$ cat src/rtl/reorder_buffer_pkg.sv
// Shared constants for the reorder buffer: default depth and the
// instruction-class encodings carried on issue_type.
package reorder_buffer_pkg;

  // log2 of the number of reorder-buffer entries
  localparam int ROB_WIDTH_BIT_DEF = 3;

  // Instruction classes tracked by the reorder buffer
  typedef enum logic [1:0] {
    ROB_TYPE_REG    = 2'd0,
    ROB_TYPE_STORE  = 2'd1,
    ROB_TYPE_BRANCH = 2'd2
  } rob_type_e;

  // Sequential fetch address after an instruction (wraps modulo 2^32)
  function automatic logic [31:0] fallthrough_pc(input logic [31:0] pc);
    return pc + 32'd4;
  endfunction

endpackage

$ cat src/rtl/reorder_buffer.sv
// Reorder buffer: circular queue of in-flight instructions. Entries are
// allocated in order at the tail, completed out of order by writeback and
// retired in order from the head. A mispredicted branch at the head flushes
// the whole buffer and reports the corrected fetch address.
module reorder_buffer
  import reorder_buffer_pkg::*;
#(
  parameter int ROB_WIDTH_BIT = ROB_WIDTH_BIT_DEF
) (
  input  logic                     clk_in,
  input  logic                     rst_in,
  input  logic                     rdy_in,
  // issue
  input  logic                     issue_valid,
  output logic                     issue_ready,
  input  logic [1:0]               issue_type,
  input  logic [4:0]               issue_rd,
  input  logic [31:0]              issue_pc,
  input  logic                     issue_pred_jump,
  output logic [ROB_WIDTH_BIT-1:0] issue_rob_id,
  // writeback
  input  logic                     wb_valid,
  input  logic [ROB_WIDTH_BIT-1:0] wb_rob_id,
  input  logic [31:0]              wb_val,
  input  logic                     wb_jump,
  // register file
  output logic [4:0]               set_reg_id,
  output logic [31:0]              set_val,
  output logic [ROB_WIDTH_BIT-1:0] set_reg_on_rob_id,
  output logic [4:0]               set_dep_reg_id,
  output logic [ROB_WIDTH_BIT-1:0] set_dep_rob_id,
  // operand lookup
  input  logic [ROB_WIDTH_BIT-1:0] get_rob_id1,
  output logic                     rob_value1_ready,
  output logic [31:0]              rob_value1,
  input  logic [ROB_WIDTH_BIT-1:0] get_rob_id2,
  output logic                     rob_value2_ready,
  output logic [31:0]              rob_value2,
  // control
  output logic                     rob_clear,
  output logic [31:0]              clear_pc,
  output logic                     store_commit,
  output logic [ROB_WIDTH_BIT-1:0] store_commit_rob_id
);

  localparam int ROB_DEPTH = 1 << ROB_WIDTH_BIT;
  localparam logic [ROB_WIDTH_BIT:0] ROB_FULL = ROB_DEPTH[ROB_WIDTH_BIT:0];

  // Advance a head/tail pointer; the pointer width makes it wrap for free
  function automatic logic [ROB_WIDTH_BIT-1:0] ptr_inc(input logic [ROB_WIDTH_BIT-1:0] p);
    return p + ROB_WIDTH_BIT'(1);
  endfunction

  // Pointers and occupancy
  logic [ROB_WIDTH_BIT-1:0] head_r;
  logic [ROB_WIDTH_BIT-1:0] tail_r;
  logic [ROB_WIDTH_BIT:0]   count_r;

  // Per-entry control bits (reset) and payload (not reset)
  logic [ROB_DEPTH-1:0]     busy_r;
  logic [ROB_DEPTH-1:0]     ready_r;
  logic [1:0]               type_r [ROB_DEPTH];
  logic [4:0]               rd_r   [ROB_DEPTH];
  logic [31:0]              pc_r   [ROB_DEPTH];
  logic                     pred_r [ROB_DEPTH];
  logic [31:0]              val_r  [ROB_DEPTH];
  logic                     jump_r [ROB_DEPTH];

  // Cycle-level decisions
  logic commit_s;
  logic mispredict_s;
  logic issue_ready_s;
  logic issue_fire_s;
  logic wb_fire_s;
  logic fwd1_s;
  logic fwd2_s;

  // Head retirement decision. Everything is gated by reset so a reset in the
  // middle of a stream never leaks a commit or flush pulse.
  always_comb begin
    commit_s     = 1'b0;
    mispredict_s = 1'b0;
    if (rst_in && rdy_in && busy_r[head_r] && ready_r[head_r]) begin
      commit_s     = 1'b1;
      mispredict_s = (type_r[head_r] == ROB_TYPE_BRANCH) &&
                     (jump_r[head_r] != pred_r[head_r]);
    end else begin
      commit_s     = 1'b0;
      mispredict_s = 1'b0;
    end
  end

  // Issue/writeback acceptance. A full buffer does not see the slot freed by
  // a commit in the same cycle; a flush cycle accepts nothing new.
  always_comb begin
    issue_ready_s = rst_in && rdy_in && (count_r != ROB_FULL) && !mispredict_s;
    issue_fire_s  = issue_valid && issue_ready_s;
    wb_fire_s     = rst_in && rdy_in && !mispredict_s && wb_valid && busy_r[wb_rob_id];
    fwd1_s        = rst_in && wb_valid && (wb_rob_id == get_rob_id1);
    fwd2_s        = rst_in && wb_valid && (wb_rob_id == get_rob_id2);
  end

  // Issue-side outputs: readiness, allocated index and register dependency
  always_comb begin
    issue_ready    = issue_ready_s;
    issue_rob_id   = '0;
    set_dep_reg_id = 5'd0;
    set_dep_rob_id = '0;
    if (rst_in) begin
      issue_rob_id = tail_r;
    end else begin
      issue_rob_id = '0;
    end
    if (issue_fire_s && (issue_type == ROB_TYPE_REG)) begin
      set_dep_reg_id = issue_rd;
      set_dep_rob_id = tail_r;
    end else begin
      set_dep_reg_id = 5'd0;
      set_dep_rob_id = '0;
    end
  end

  // Retirement outputs: register write, store release, branch flush
  always_comb begin
    set_reg_id          = 5'd0;
    set_val             = 32'd0;
    set_reg_on_rob_id   = '0;
    store_commit        = 1'b0;
    store_commit_rob_id = '0;
    rob_clear           = 1'b0;
    clear_pc            = 32'd0;
    if (commit_s) begin
      case (type_r[head_r])
        ROB_TYPE_REG: begin
          set_reg_id        = rd_r[head_r];
          set_val           = val_r[head_r];
          set_reg_on_rob_id = head_r;
        end
        ROB_TYPE_STORE: begin
          store_commit        = 1'b1;
          store_commit_rob_id = head_r;
        end
        ROB_TYPE_BRANCH: begin
          rob_clear = mispredict_s;
          if (mispredict_s) begin
            clear_pc = jump_r[head_r] ? val_r[head_r] : fallthrough_pc(pc_r[head_r]);
          end else begin
            clear_pc = 32'd0;
          end
        end
        default: begin
          rob_clear = 1'b0;
        end
      endcase
    end else begin
      rob_clear = 1'b0;
    end
  end

  // Operand lookup with same-cycle writeback forwarding
  always_comb begin
    rob_value1_ready = ready_r[get_rob_id1] || fwd1_s;
    rob_value2_ready = ready_r[get_rob_id2] || fwd2_s;
    if (fwd1_s) begin
      rob_value1 = wb_val;
    end else begin
      rob_value1 = val_r[get_rob_id1];
    end
    if (fwd2_s) begin
      rob_value2 = wb_val;
    end else begin
      rob_value2 = val_r[get_rob_id2];
    end
  end

  // Pointer, occupancy and per-entry status update
  always_ff @(posedge clk_in) begin
    if (!rst_in) begin
      head_r  <= '0;
      tail_r  <= '0;
      count_r <= '0;
      busy_r  <= '0;
      ready_r <= '0;
    end else if (!rdy_in) begin
      head_r  <= head_r;
      tail_r  <= tail_r;
      count_r <= count_r;
    end else if (mispredict_s) begin
      head_r  <= '0;
      tail_r  <= '0;
      count_r <= '0;
      busy_r  <= '0;
      ready_r <= '0;
    end else begin
      if (issue_fire_s) begin
        busy_r[tail_r]  <= 1'b1;
        ready_r[tail_r] <= 1'b0;
        tail_r          <= ptr_inc(tail_r);
      end
      if (wb_fire_s) begin
        ready_r[wb_rob_id] <= 1'b1;
      end
      // Retirement comes last so it wins over a late writeback to the head
      if (commit_s) begin
        busy_r[head_r]  <= 1'b0;
        ready_r[head_r] <= 1'b0;
        head_r          <= ptr_inc(head_r);
      end
      case ({issue_fire_s, commit_s})
        2'b10:   count_r <= count_r + {{ROB_WIDTH_BIT{1'b0}}, 1'b1};
        2'b01:   count_r <= count_r - {{ROB_WIDTH_BIT{1'b0}}, 1'b1};
        default: count_r <= count_r;
      endcase
    end
  end

  // Entry payload capture on issue and writeback
  always_ff @(posedge clk_in) begin
    if (issue_fire_s) begin
      type_r[tail_r] <= issue_type;
      rd_r[tail_r]   <= issue_rd;
      pc_r[tail_r]   <= issue_pc;
      pred_r[tail_r] <= issue_pred_jump;
    end
    if (wb_fire_s) begin
      val_r[wb_rob_id]  <= wb_val;
      jump_r[wb_rob_id] <= wb_jump;
    end
  end

endmodule

$ cat config.mk
export PLATFORM = ihp-sg13g2
export DESIGN_NAME = reorder_buffer
export DESIGN_NICKNAME = d
export VERILOG_FILES = /design/src/rtl/reorder_buffer_pkg.sv /design/src/rtl/reorder_buffer.sv
export SDC_FILE = /design/constraint.sdc
export NUM_CORES = 1
export LEC_CHECK = 0
export CAP_MARGIN = 20
export CORE_UTILIZATION = 57
export DETAILED_ROUTE_END_ITERATION = 8
export DONT_BUFFER_PORTS = 1
export PLACE_DENSITY = 0.78
export RECOVER_POWER = 50
export SYNTH_ARGS = -nofsm -noshare
export SYNTH_HDL_FRONTEND = slang
export SYNTH_SLANG_ARGS = --single-unit
export TNS_END_PERCENT = 30
$ cat constraint.sdc
create_clock -name clk_in -period 1.7 [get_ports clk_in]
set_input_delay 0 -clock clk_in [delete_from_list [all_inputs] [get_ports clk_in]]
set_output_delay 0 -clock clk_in [all_outputs]
set_load 0.05 [all_outputs]
==> results by group, run 1 <==
Run status
  • Outcome: complete, but fails checks
  • Failing checks: max-fanout violations, negative setup slack

Logic synthesis
  • Register bit total from synthesis: approximately 600
  • Leading area contributor after synthesis: dfrbpq_1
  • Post-Syn Instances: around 2.6k
  • Post-Syn Area: between 60,000 and 70,000 um2
  • Top-area cell type share of the netlist area: 0.4750
  • Share of the yosys chip area belonging to registers: 0.4750
  • Synth top area cells: dfrbpq_1 48%, mux2_1 19%, mux4_1 17%
  • Yosys warnings: 1
  • Avg Cell Area, Syn: about 24 um2
  • Post-synth cell types: 41

CTS
  • Clock Pin Slew Worst Setup and Hold Paths: 0.03 ns
  • CTS tree: done
  • Root buf cell: buf_16
  • Num CTS Buffers: 94
  • H-tree depth: 4
  • Clock insertion delay at the later pin of the skew report: 0.35 ns
  • Clock sink count: slightly above 600
  • Clk buf depth: 3

Layout
  • Layout cell share with drive strength beyond 1: 0.1690
  • Area growth syn-to-layout: 29.01%
  • Final Cell Area: between 80,000 and 90,000 um2
  • Final #Nets: between 3k and 4k
  • Post-Layout Cell Count: between 3k and 4k

Timing
  • RSZ-0062 raised after global routing: true
  • Final worst path period share: 1.398
  • Skew final: approximately 0.024 ns
  • Hold Violations, Final: 0
  • Final setup margin: -0.6767 ns
  • Fmax: between 400 and 500 MHz
  • Tmin final: roughly 2.4 ns
  • Fin. max-slew vios: 0
  • Max-fanout violation count: 1
  • Slew @ Worst Pin: approximately 0.35 ns
  • Final setup violation count: roughly 700
  • Relative slew slack: 0.8621
  • Hold slack: 0.06774 ns

Setup path
  • Crit-path most repeated cell: buf_8
  • Worst Path Buf+Inv: 6
  • Slowest stage cell, crit path: or4_1
  • Crit path max fanout: 8
  • Critical Path End Type: primary output
  • Startpoint types: flip-flop
  • Top Family by Delay on Critical Path: buffers and inverters
  • Crit-path cells: buf_8, buf_16, mux4_1, mux2_1, nand4_1, buf_4, buf_8, or4_1, buf_8, nor3_2, xnor2_1, o21ai_1, buf_8
  • Max incr delay on CP: about 0.27 ns
  • Kind of critical path: flip-flop to primary output
  • CP required: 1.70 ns
  • Arrival time worst endpoint: around 2.4 ns

Detailed routing
  • Metal3 wire len: 62,450 um
  • Routed Antenna Nets: 0
  • Vias post-DR: roughly 25k
  • WL Metal4: 7513 um
  • Initial DRT Pass Iterations: 6
  • Avg Vias per Cell: approximately 6.7
  • WL per Instance: roughly 40 um
  • Initial DRC Count: 1,597
  • DR DRC count: 0
  • DRT Metal2 WL: between 70,000 and 80,000 um
  • Total Wirelength: approximately 150,000 um

Power
  • Clock share of power: 0.349
  • Comb power frac: 0.083
  • Max VDD drop: just under 8 mV
  • Sequential Power Share: 0.569
  • Lkg Pwr: 2570 nW
  • Total power divided by cell area: ~450 nW/um2
  • P_int: between 0.03 and 0.04 W
  • Switching power: 0.006084 W
  • Switching share of power: 0.1662

Die
  • Row count: 87
  • Die Ht: approximately 370 um
  • Area of the die: between 100,000 and 150,000 um2
  • Num tapcells: 0
  • Initial Util: 0.5779
  • I/O Pins: 242
  • Core Region: approximately 110,000 um2
  • Die Wd: around 370 um

Place
  • Area after DPL: between 70,000 and 80,000 um2
  • Dpl hpwl: 102,200 um
  • Global placement routability congestion: approximately 0.55
  • Port Buffer Count: 0
  • Placed cells: between 3k and 4k

Global routing
  • GR Overflow Total: 0
  • Initial antenna violation count: 0
  • Global Route Usage Sum: 0.1368
  • First-pass GRT wire length: between 200,000 and 250,000 um
  • Maximum number of pins on one net before global-route repair: 68
  • Vias in the first global route: ~26k

Flow run
  • Max Cap Violations: 0

Min path
  • Min-delay worst type: primary input to flip-flop
-- area by class of cell --
cell class	instances	area (um2)
Fill cell	3803	27830
Multi-Input combinational cell	1632	29560
Sequential cell	613	30030
Antenna cell	9	48.99
Timing Repair Buffer	750	12920
Clock buffer	98	4424
Tie cell	613	4449
Inverter	21	130.6
-- cell usage after synthesis (all sizes together) --
library cell,number
and2,21
mux2,674
nand4,19
and4,3
tiehi,1
or4,6
and3,5
nand3b,8
xnor2,11
a21o,6
nand2b,11
or2,13
nor3,29
nor2,57
nand3,30
xor2,13
or3,5
mux4,274
buf,326
inv,21
o21ai,89
dfrbpq,613
nor4,17
a221oi,7
nand2,114
nor2b,109
a22oi,3
a21oi,108
-- flip-flops by register name, summed over array words and instances, names as in the netlist, named ones only --
| signal | cells |
|---|---|
| busy_r | 8 |
| count_r | 4 |
| head_r | 3 |
| jump_r | 8 |
| pc_r | 256 |
| pred_r | 8 |
| rd_r | 40 |
| ready_r | 8 |
| tail_r | 3 |
| type_r | 16 |
| val_r | 256 |
-- placed cells by master, fill, tap and decap left out, types with 10 or more instances in the layout --
master and instances:
nor3_1 12, and2_1 17, xnor2_1 11, buf_16 175, mux2_1 669, mux4_1 274, nand3_1 30, nor2_2 17
nand4_1 19, dlygate4sd3_1 80, a21oi_2 18, or2_1 11, buf_1 263, inv_1 18, tiehi 613, dfrbpq_1 611
nor2b_2 32, nor3_2 17, xor2_1 13, nand2b_1 10, buf_2 85, a21oi_1 90, nor4_2 15, nand2_1 106
nor2_1 40, buf_8 205, buf_4 40, nor2b_1 77, o21ai_1 89
-- kinds of logic (layout without fill, tap and decap cells) --
kind of cell / count (synthesis) / after routing / synth area share
muxes: 948 / 948 / 0.3586
buffers and inverters: 347 / 869 / 0.06501
xor gates and xnor gates: 24 / 24 / 0.005510
DFF: 613 / 613 / 0.4750
and+or+nand+nor: 447 / 447 / 0.06417
other: 1 / 622 / 0.0001148
AOI/OAI and AO/OA: 213 / 213 / 0.03160
-- worst min-delay path, delay by kind of cell --
| family | cells | cell delay (ns) |
|---|---|---|
| AND/OR/NAND/NOR | 1 | 0.05 |
| multiplexers | 1 | 0.10 |
| buffers and inverters | 2 | 0.20 |
-- power groups by stage --
stage / logic [W] / registers (W) / clock network [W]
2_1_floorplan: 0.00226 / 0.0208 / 0
3_3_place_gp: 0.00245 / 0.0209 / 0
3_5_place_dp: 0.00252 / 0.0210 / 0
4_1_cts: 0.00289 / 0.0208 / 0.0127
5_1_grt: 0.00322 / 0.0209 / 0.0132
6_report: 0.00303 / 0.0208 / 0.0128
-- through the flow --
step                TNS [ns]  setup WS (ns)  power (W)    util
floorplan             -2.320        -0.1250    0.02309       -
global placement     -133.42        -0.3530    0.02337  0.6627
detailed placement   -149.00        -0.3575    0.02348  0.6627
CTS                  -228.78        -0.6585    0.03641  0.7416
global route         -362.31        -0.7976    0.03732  0.7451
finish               -326.38        -0.6767    0.03661  0.7456
-- worst paths after layout --
check	start	end	slack, ns	cells past startpoint
worst min-delay path	rst_in	pc_r[5][10]$_DFFE_PP_	0.07	4
worst max register to register	flip-flop	val_r[3][18]$_DFFE_PP_	-0.65	20
worst min register to register	pc_r[0][24]$_DFFE_PP_	pc_r[0][24]$_DFFE_PP_	0.31	1
worst max-delay path	flip-flop	clear_pc[25]	-0.68	13
-- metal layers --
metal / part of all wire / up-vias / GRT usage
Metal1: - / 12010 / -
Metal2: 0.52 / 12110 / 0.3389
Metal3: 0.43 / 967 / 0.2104
Metal4: 0.051 / 27 / 0.01145
Metal5: 0.0014 / - / 0
-- timing repair --
| action | CTS | global route |
|---|---|---|
| endpoints found under the hold margin | 606 | 0 |
| pin swaps | 75 | 42 |
| endpoints found under the setup margin | 696 | 699 |
| hold buffers | 80 | 0 |
| setup buffers | 71 | 36 |
| gates resized for setup | 269 | 39 |
Power figures use the tool's default switching activity.
==> run 2, diff against run 1 <==
PLACE_DENSITY = 0.8   (was 0.78)
==> run 2 against run 1 <==
- the run still ends with max-fanout violations, negative setup slack unresolved
- flip-flop and latch count unchanged
- combinational power is essentially flat
- worst setup slack got worse by 0.032 ns
- die area unchanged
- critical path type unchanged
- fmax fell by 1.3%
==> results by group, run 2 (synthesized netlist as in run 1, its figures left out) <==
Global routing
  • Initial antenna violation count: 0 (unchanged)
  • Global Route Usage Sum: 0.1384 (+0.001534)
  • GRT Max-Usage Layer: Metal2
  • Metal2 GRT Util: 0.3430 (+0.004053)
  • First-pass GRT wire length: 216,300 um (+1.1%)
  • Metal3 GRT Util: 0.2136 (+0.003242)
  • Maximum number of pins on one net before global-route repair: 68 (unchanged)
  • Vias in the first global route: 25.81k (-0.62%)
  • Metal4 Use GR: 0.01021 (-0.001238)
  • GR Overflow Total: 0 (unchanged)

Setup path
  • Critical Path End Type: primary output
  • RR Endpoint: rd_r[0][4]$_DFFE_PP_
  • CP required: 1.70 ns (about the same)
  • Kind of critical path: flip-flop to primary output
  • Worst R2R Path Depth: 17 (-15%)
  • Crit path max fanout: 6 (-2)
  • Arrival time worst endpoint: 2.41 ns (+0.03 ns)
  • R2R Setup Slk: -0.62 ns (+0.03 ns)
  • Startpoint types: flip-flop

Detailed routing
  • WL per Instance: 41.93 um (+6.6%)
  • Total Wirelength: 156,700 um (+6.7%)
  • Routed Antenna Nets: 0 (unchanged)
  • Initial DRC Count: 1,847 (+16%)
  • Avg Vias per Cell: 6.936 (+3.2%)
  • DR DRC count: 0 (unchanged)
  • Initial DRT Pass Iterations: 5 (-1)
  • Vias post-DR: 25.92k (+3.2%)

Power
  • Max VDD drop: 7.943 mV (+2.1%)
  • Lkg Pwr: 2551 nW (-0.74%)
  • Total power divided by cell area: 446.0 nW/um2 (-0.66%)

CTS
  • Clock insertion delay at the later pin of the skew report: 0.35 ns (about the same)
  • H-tree depth: 4 (unchanged)
  • CTS tree: done
  • Clock sink count: 613 (unchanged)
  • Root buf cell: buf_16
  • Clk buf depth: 3 (unchanged)
  • Num CTS Buffers: 94 (unchanged)
  • Clock Pin Slew Worst Setup and Hold Paths: 0.03 ns (about the same)

Timing
  • Tmin final: 2.408 ns (+0.03151 ns)
  • RSZ-0062 raised after global routing: true
  • Max-fanout violation count: 1 (unchanged)
  • Final setup violation count: 699 (unchanged)
  • Slew @ Worst Pin: 0.5982 ns (+0.2525 ns)
  • Final setup margin: -0.7082 ns (-0.03151 ns)
  • Skew final: 0.01364 ns (-0.01078 ns)
  • Final worst path period share: 1.417 (+0.01853)
  • Hold slack: 0.05883 ns (-0.008908 ns)
  • Setup_tns: -276.62 ns (+49.76 ns)
  • Fmax: 415.2 MHz (-1.3%)
  • Hold Violations, Final: 0 (unchanged)
  • Relative slew slack: 0.7614 (-0.1007)
  • Fin. max-slew vios: 0 (unchanged)

Min path
  • Min-delay worst type: primary input to flip-flop
  • Hold_sp: wb_rob_id[1]
  • Hold Crit Depth: 5 (+1)
  • Min-Delay Endpoint: ready_r[5]$_SDFFE_PN0P_

Die
  • I/O Pins: 242 (unchanged)
  • Row count: 87 (unchanged)
  • Core Region: 109,400 um2 (unchanged)
  • Initial Util: 0.5779 (unchanged)
  • Area of the die: 135,400 um2 (unchanged)
  • Die Ht: 368.0 um (unchanged)
  • Num tapcells: 0 (unchanged)
  • Die Wd: 368.0 um (unchanged)

Layout
  • Most common cell after layout, fill and taps aside: mux2_1
  • Top flop regs: pc_r x256, val_r x256, rd_r x40
  • Fill cells: 3,704 (-2.6%)
  • Layout cell share with drive strength beyond 1: 0.1758 (+0.006722)
  • Final core occ: 0.7527 (+0.007149)
  • Area growth syn-to-layout: 30.25%
  • Final #Nets: 3,806 (-0.16%)
  • Most frequent cells in the layout: 659 x mux2_1, 613 x tiehi, 607 x dfrbpq_1

Flow run
  • Max Cap Violations: 0 (unchanged)

Place
  • Port Buffer Count: 0 (unchanged)
  • Pre-CTS setup slack: -0.3075 ns (+0.04996 ns)
  • Global placement routability congestion: 0.5445 (about the same)
  • Dpl hpwl: 102,600 um (+0.42%)

Run status
  • Failing checks: max-fanout violations, negative setup slack
  • Outcome: complete, but fails checks
==> run 2: metrics by stage <==
step | instances | power (W) | area [um2]
finish | 3737 | 0.03672 | 82340
floorplan | 3205 | 0.02309 | 68020
detailed placement | 3443 | 0.02343 | 72110
global route | 3721 | 0.03742 | 82250
CTS | 3678 | 0.03634 | 80510
global placement | 3443 | 0.02332 | 72110
==> run 2: area by class of cell <==
type	count	area, um2	share of cell area
Tie cell	613	4449	0.05403
Inverter	21	130.6	0.001587
Clock buffer	98	4424	0.05372
Sequential cell	613	30040	0.3648
Antenna cell	16	87.09	0.001058
Multi-Input combinational cell	1632	29640	0.3600
Timing Repair Buffer	744	13570	0.1648
==> run 2: power breakdown <==
group	internal [W]	switching (W)
Clock	0.00833	0.00448
Sequential	0.0205	0.000343
Combinational	0.00165	0.00140
Total	0.0305	0.00622
==> run 2: metal layers <==
layer | wire, um | share of wire | up-vias
Metal2 | 80960 | 0.52 | 12630
Metal4 | 10680 | 0.068 | 31
Metal5 | 208 | 0.0013 | -
Metal1 | - | - | 12020
Metal3 | 64860 | 0.41 | 1245
==> run 2: repair_timing <==
item,in CTS,in global routing
pin swaps,82,53
setup endpoints to repair,686,699
setup buffers,72,62
gates resized for setup,270,146
hold buffers,81,1
hold endpoints to repair,605,1
==> run 2: worst max-delay path: stages (launching register included) <==
cell and delay (ns):
dfrbpq_2 0.20, buf_16 0.09, buf_16 0.08, mux4_1 0.21
mux2_2 0.15, nand4_1 0.19, buf_8 0.14, buf_1 0.07
or2_2 0.19, buf_1 0.11, nor4_2 0.16, nand4_1 0.16
nand3_1 0.11, buf_4 0.12, buf_8 0.09
==> run 2: worst max path at each step <==
stage / endpoint / slack [ns]
after detailed placement: clear_pc[18] / -0.31
after CTS: clear_pc[18] / -0.63
after global placement: rd_r[1][2]$_DFFE_PP_ / -0.29
final: clear_pc[15] / -0.71
after floorplan: clear_pc[28] / -0.13
after global routing: clear_pc[15] / -0.83
==> run 3, diff against run 2 <==
REMOVE_ABC_BUFFERS = 1   (was default)
==> run 3 against run 2 <==
- the flow still finishes with violations (max-fanout violations, negative setup slack)
- first-iteration DRC count decreased by 0.60%
- worst setup slack improved by 0.033 ns
- combinational power increased by 6%
- hold slack improved by 0.033 ns
- cell area decreased by 0.52%
- final cell count increased by 1.2%
- global-route usage decreased by 0.11 points
- sequential share of layout area increased by 0.19 points
- die area unchanged
- via count decreased by 2.0%
- critical endpoint is now clear_pc[28]
- largest cell class unchanged
- largest power group unchanged
==> results by group, run 3 (synthesized netlist as in run 1, its figures left out) <==
Global routing
  • Initial antenna violation count: 2 (+2)
  • GR Overflow Total: 0 (unchanged)
  • Maximum number of pins on one net before global-route repair: 68 (unchanged)
  • Global Route Usage Sum: 0.1373 (-0.001115)
  • Vias in the first global route: 26.16k (+1.4%)
  • First-pass GRT wire length: 215,000 um (-0.61%)

Setup path
  • Critical Path End Type: primary output
  • RR Endpoint: pc_r[2][24]$_DFFE_PP_
  • Max incr delay on CP: 0.22 ns (about the same)
  • CP Capture Point: clear_pc[28]
  • Arrival time worst endpoint: 2.38 ns (-0.03 ns)
  • Slowest stage cell, crit path: nand4_1
  • Crit-path cells: buf_8, buf_16, buf_16, mux4_1, mux2_1, nand4_1, buf_4, or4_1, buf_4, nor4_2, xnor2_1, o21ai_1, buf_2, buf_8
  • Crit path max fanout: 8 (+2)
  • Worst Path Buf+Inv: 7 (unchanged)
  • Kind of critical path: flip-flop to primary output
  • Worst R2R Path Depth: 21 (+4)
  • CP required: 1.70 ns (about the same)
  • R2R Setup Slk: -0.66 ns (-0.04 ns)
  • Startpoint types: flip-flop
  • CP Depth: 14 (unchanged)
  • Top Family by Delay on Critical Path: buffers and inverters

CTS
  • Num CTS Buffers: 94 (unchanged)
  • H-tree depth: 4 (unchanged)
  • Root buf cell: buf_16
  • Clock sink count: 613 (unchanged)
  • Clock Pin Slew Worst Setup and Hold Paths: 0.02 ns (about the same)
  • Clk buf depth: 3 (unchanged)
  • CTS tree: done
  • Clock insertion delay at the later pin of the skew report: 0.35 ns (about the same)

Timing
  • Slew @ Worst Pin: 0.5886 ns (-0.009581 ns)
  • Final setup violation count: 698 (-0.14%)
  • Max-fanout violation count: 1 (unchanged)
  • Hold Violations, Final: 0 (unchanged)
  • RSZ-0062 raised after global routing: true
  • Final worst path period share: 1.397 (-0.01949)
  • Relative slew slack: 0.7652 (+0.003821)
  • Hold slack: 0.09179 ns (+0.03296 ns)
  • Final setup margin: -0.6751 ns (+0.03313 ns)
  • Fin. max-slew vios: 0 (unchanged)
  • Fmax: 421.0 MHz (+1.4%)
  • Skew final: 0.01442 ns (+0.0007724 ns)
  • Tmin final: 2.375 ns (-0.03313 ns)

Detailed routing
  • Initial DRT Pass Iterations: 5 (unchanged)
  • Avg Vias per Cell: 6.715 (-3.2%)
  • Initial DRC Count: 1,836 (-0.60%)
  • Total Wirelength: 150,000 um (-4.3%)
  • Routed Antenna Nets: 0 (unchanged)
  • WL per Instance: 39.65 um (-5.4%)
  • Metal3 wire len: 64,270 um (-0.91%)
  • Vias post-DR: 25.40k (-2.0%)
  • DR DRC count: 0 (unchanged)
  • WL Metal4: 7686 um (-28%)
  • DRT Metal2 WL: 77,930 um (-3.8%)

Die
  • Die Ht: 368.0 um (unchanged)
  • I/O Pins: 242 (unchanged)
  • Die Wd: 368.0 um (unchanged)
  • Row count: 87 (unchanged)
  • Core Region: 109,400 um2 (unchanged)
  • Area of the die: 135,400 um2 (unchanged)
  • Num tapcells: 0 (unchanged)
  • Initial Util: 0.5779 (unchanged)

Layout
  • Final #Nets: 3,865 (+1.6%)
  • Fill cells: 3,810 (+2.9%)
  • Top flop regs: pc_r x256, val_r x256, rd_r x40
  • Register area: 30,040 um2 (about the same)
  • Most frequent cells in the layout: 658 x mux2_1, 613 x tiehi, 609 x dfrbpq_1
  • Area growth syn-to-layout: 29.57%
  • Most common cell after layout, fill and taps aside: mux2_1
  • Layout cell share with drive strength beyond 1: 0.1677 (-0.008034)
  • Multi-input logic area: 29,510 um2 (-0.47%)

Place
  • Pre-CTS setup slack: -0.5406 ns (-0.2331 ns)
  • Dpl hpwl: 102,100 um (-0.49%)
  • Port Buffer Count: 0 (unchanged)
  • Global placement routability congestion: 0.5366 (-1.5%)

Min path
  • Min-delay worst type: primary input to flip-flop
  • Hold Crit Depth: 6 (+1)

Power
  • Total power divided by cell area: 449.6 nW/um2 (+0.81%)
  • Lkg Pwr: 2550 nW (about the same)
  • Max VDD drop: 6.610 mV (-17%)

Flow run
  • Max Cap Violations: 0 (unchanged)

Run status
  • Failing checks: max-fanout violations, negative setup slack
  • Outcome: complete, but fails checks
## run 3: cell types whose count changed in the layout (fill, tap and decap cells not counted), moves of 12 or more
cell and delta:
antennanp -13, buf_1 +43, buf_16 -23, buf_2 +12, buf_4 +27, nor2b_1 +12, nor2b_2 -12
## run 3: worst min-delay path by stage
stage	from	to	slack, ns
after floorplan	rst_in	count_r[1]$_SDFFE_PN0P_	0.11
after global placement	rst_in	count_r[1]$_SDFFE_PN0P_	0.13
after detailed placement	wb_val[27]	val_r[3][27]$_DFFE_PP_	0.13
after CTS	wb_rob_id[1]	ready_r[1]$_SDFFE_PN0P_	0.0009
after global routing	wb_rob_id[1]	val_r[1][12]$_DFFE_PP_	0.02
final	issue_valid	tail_r[1]$_SDFFE_PN0P_	0.09
## run 3: cell type report
cell class	count	share of cell area
multi-input cells	1632	0.3602
inverters	21	0.001573
repair buffers	803	0.1630
tie cells	613	0.05431
clock buffers	98	0.05400
diodes	3	0.0001994
flip-flops and latches	613	0.3667
## run 3: per-layer routing
layer | up-vias | track usage | share of wire
Metal5 | - | 0 | 0.00089
Metal4 | 20 | 0.009561 | 0.051
Metal3 | 1051 | 0.2141 | 0.43
Metal2 | 12220 | 0.3380 | 0.52
Metal1 | 12110 | - | -
## run 3: worst register-to-register path: cells and delay by family (launching register included)
kind,cells,stage delay (ns)
XOR/XNOR,1,0.12
buffers and inverters,14,1.09
flip-flops,1,0.19
multiplexers,3,0.57
AND/OR/NAND/NOR,3,0.28
## run 3: power by group
group,switching (W),internal (W)
registers,0.000318,0.0205
logic,0.00143,0.00179
clock network,0.00443,0.00833
total,0.00619,0.0306
## run 3: through the flow
| stage | instances | power, W | instance area (um2) | setup TNS, ns | util |
|---|---|---|---|---|---|
| global route | 3783 | 0.03755 | 81910 | -389.63 | 0.7488 |
| floorplan | 2879 | 0.02271 | 63680 | -3267.00 | - |
| detailed placement | 3508 | 0.02357 | 72500 | -192.95 | 0.6628 |
| global placement | 3507 | 0.02347 | 72500 | -170.79 | 0.6627 |
| finish | 3783 | 0.03683 | 81910 | -297.57 | 0.7488 |
| CTS | 3744 | 0.03651 | 80650 | -248.12 | 0.7373 |
## run 3: repair_timing
action	4_1_cts	5_1_grt
pin swaps	62	33
hold endpoints to repair	608	0
resized for setup	265	105
setup endpoints to repair	699	699
setup buffers	65	40
hold buffers	80	0
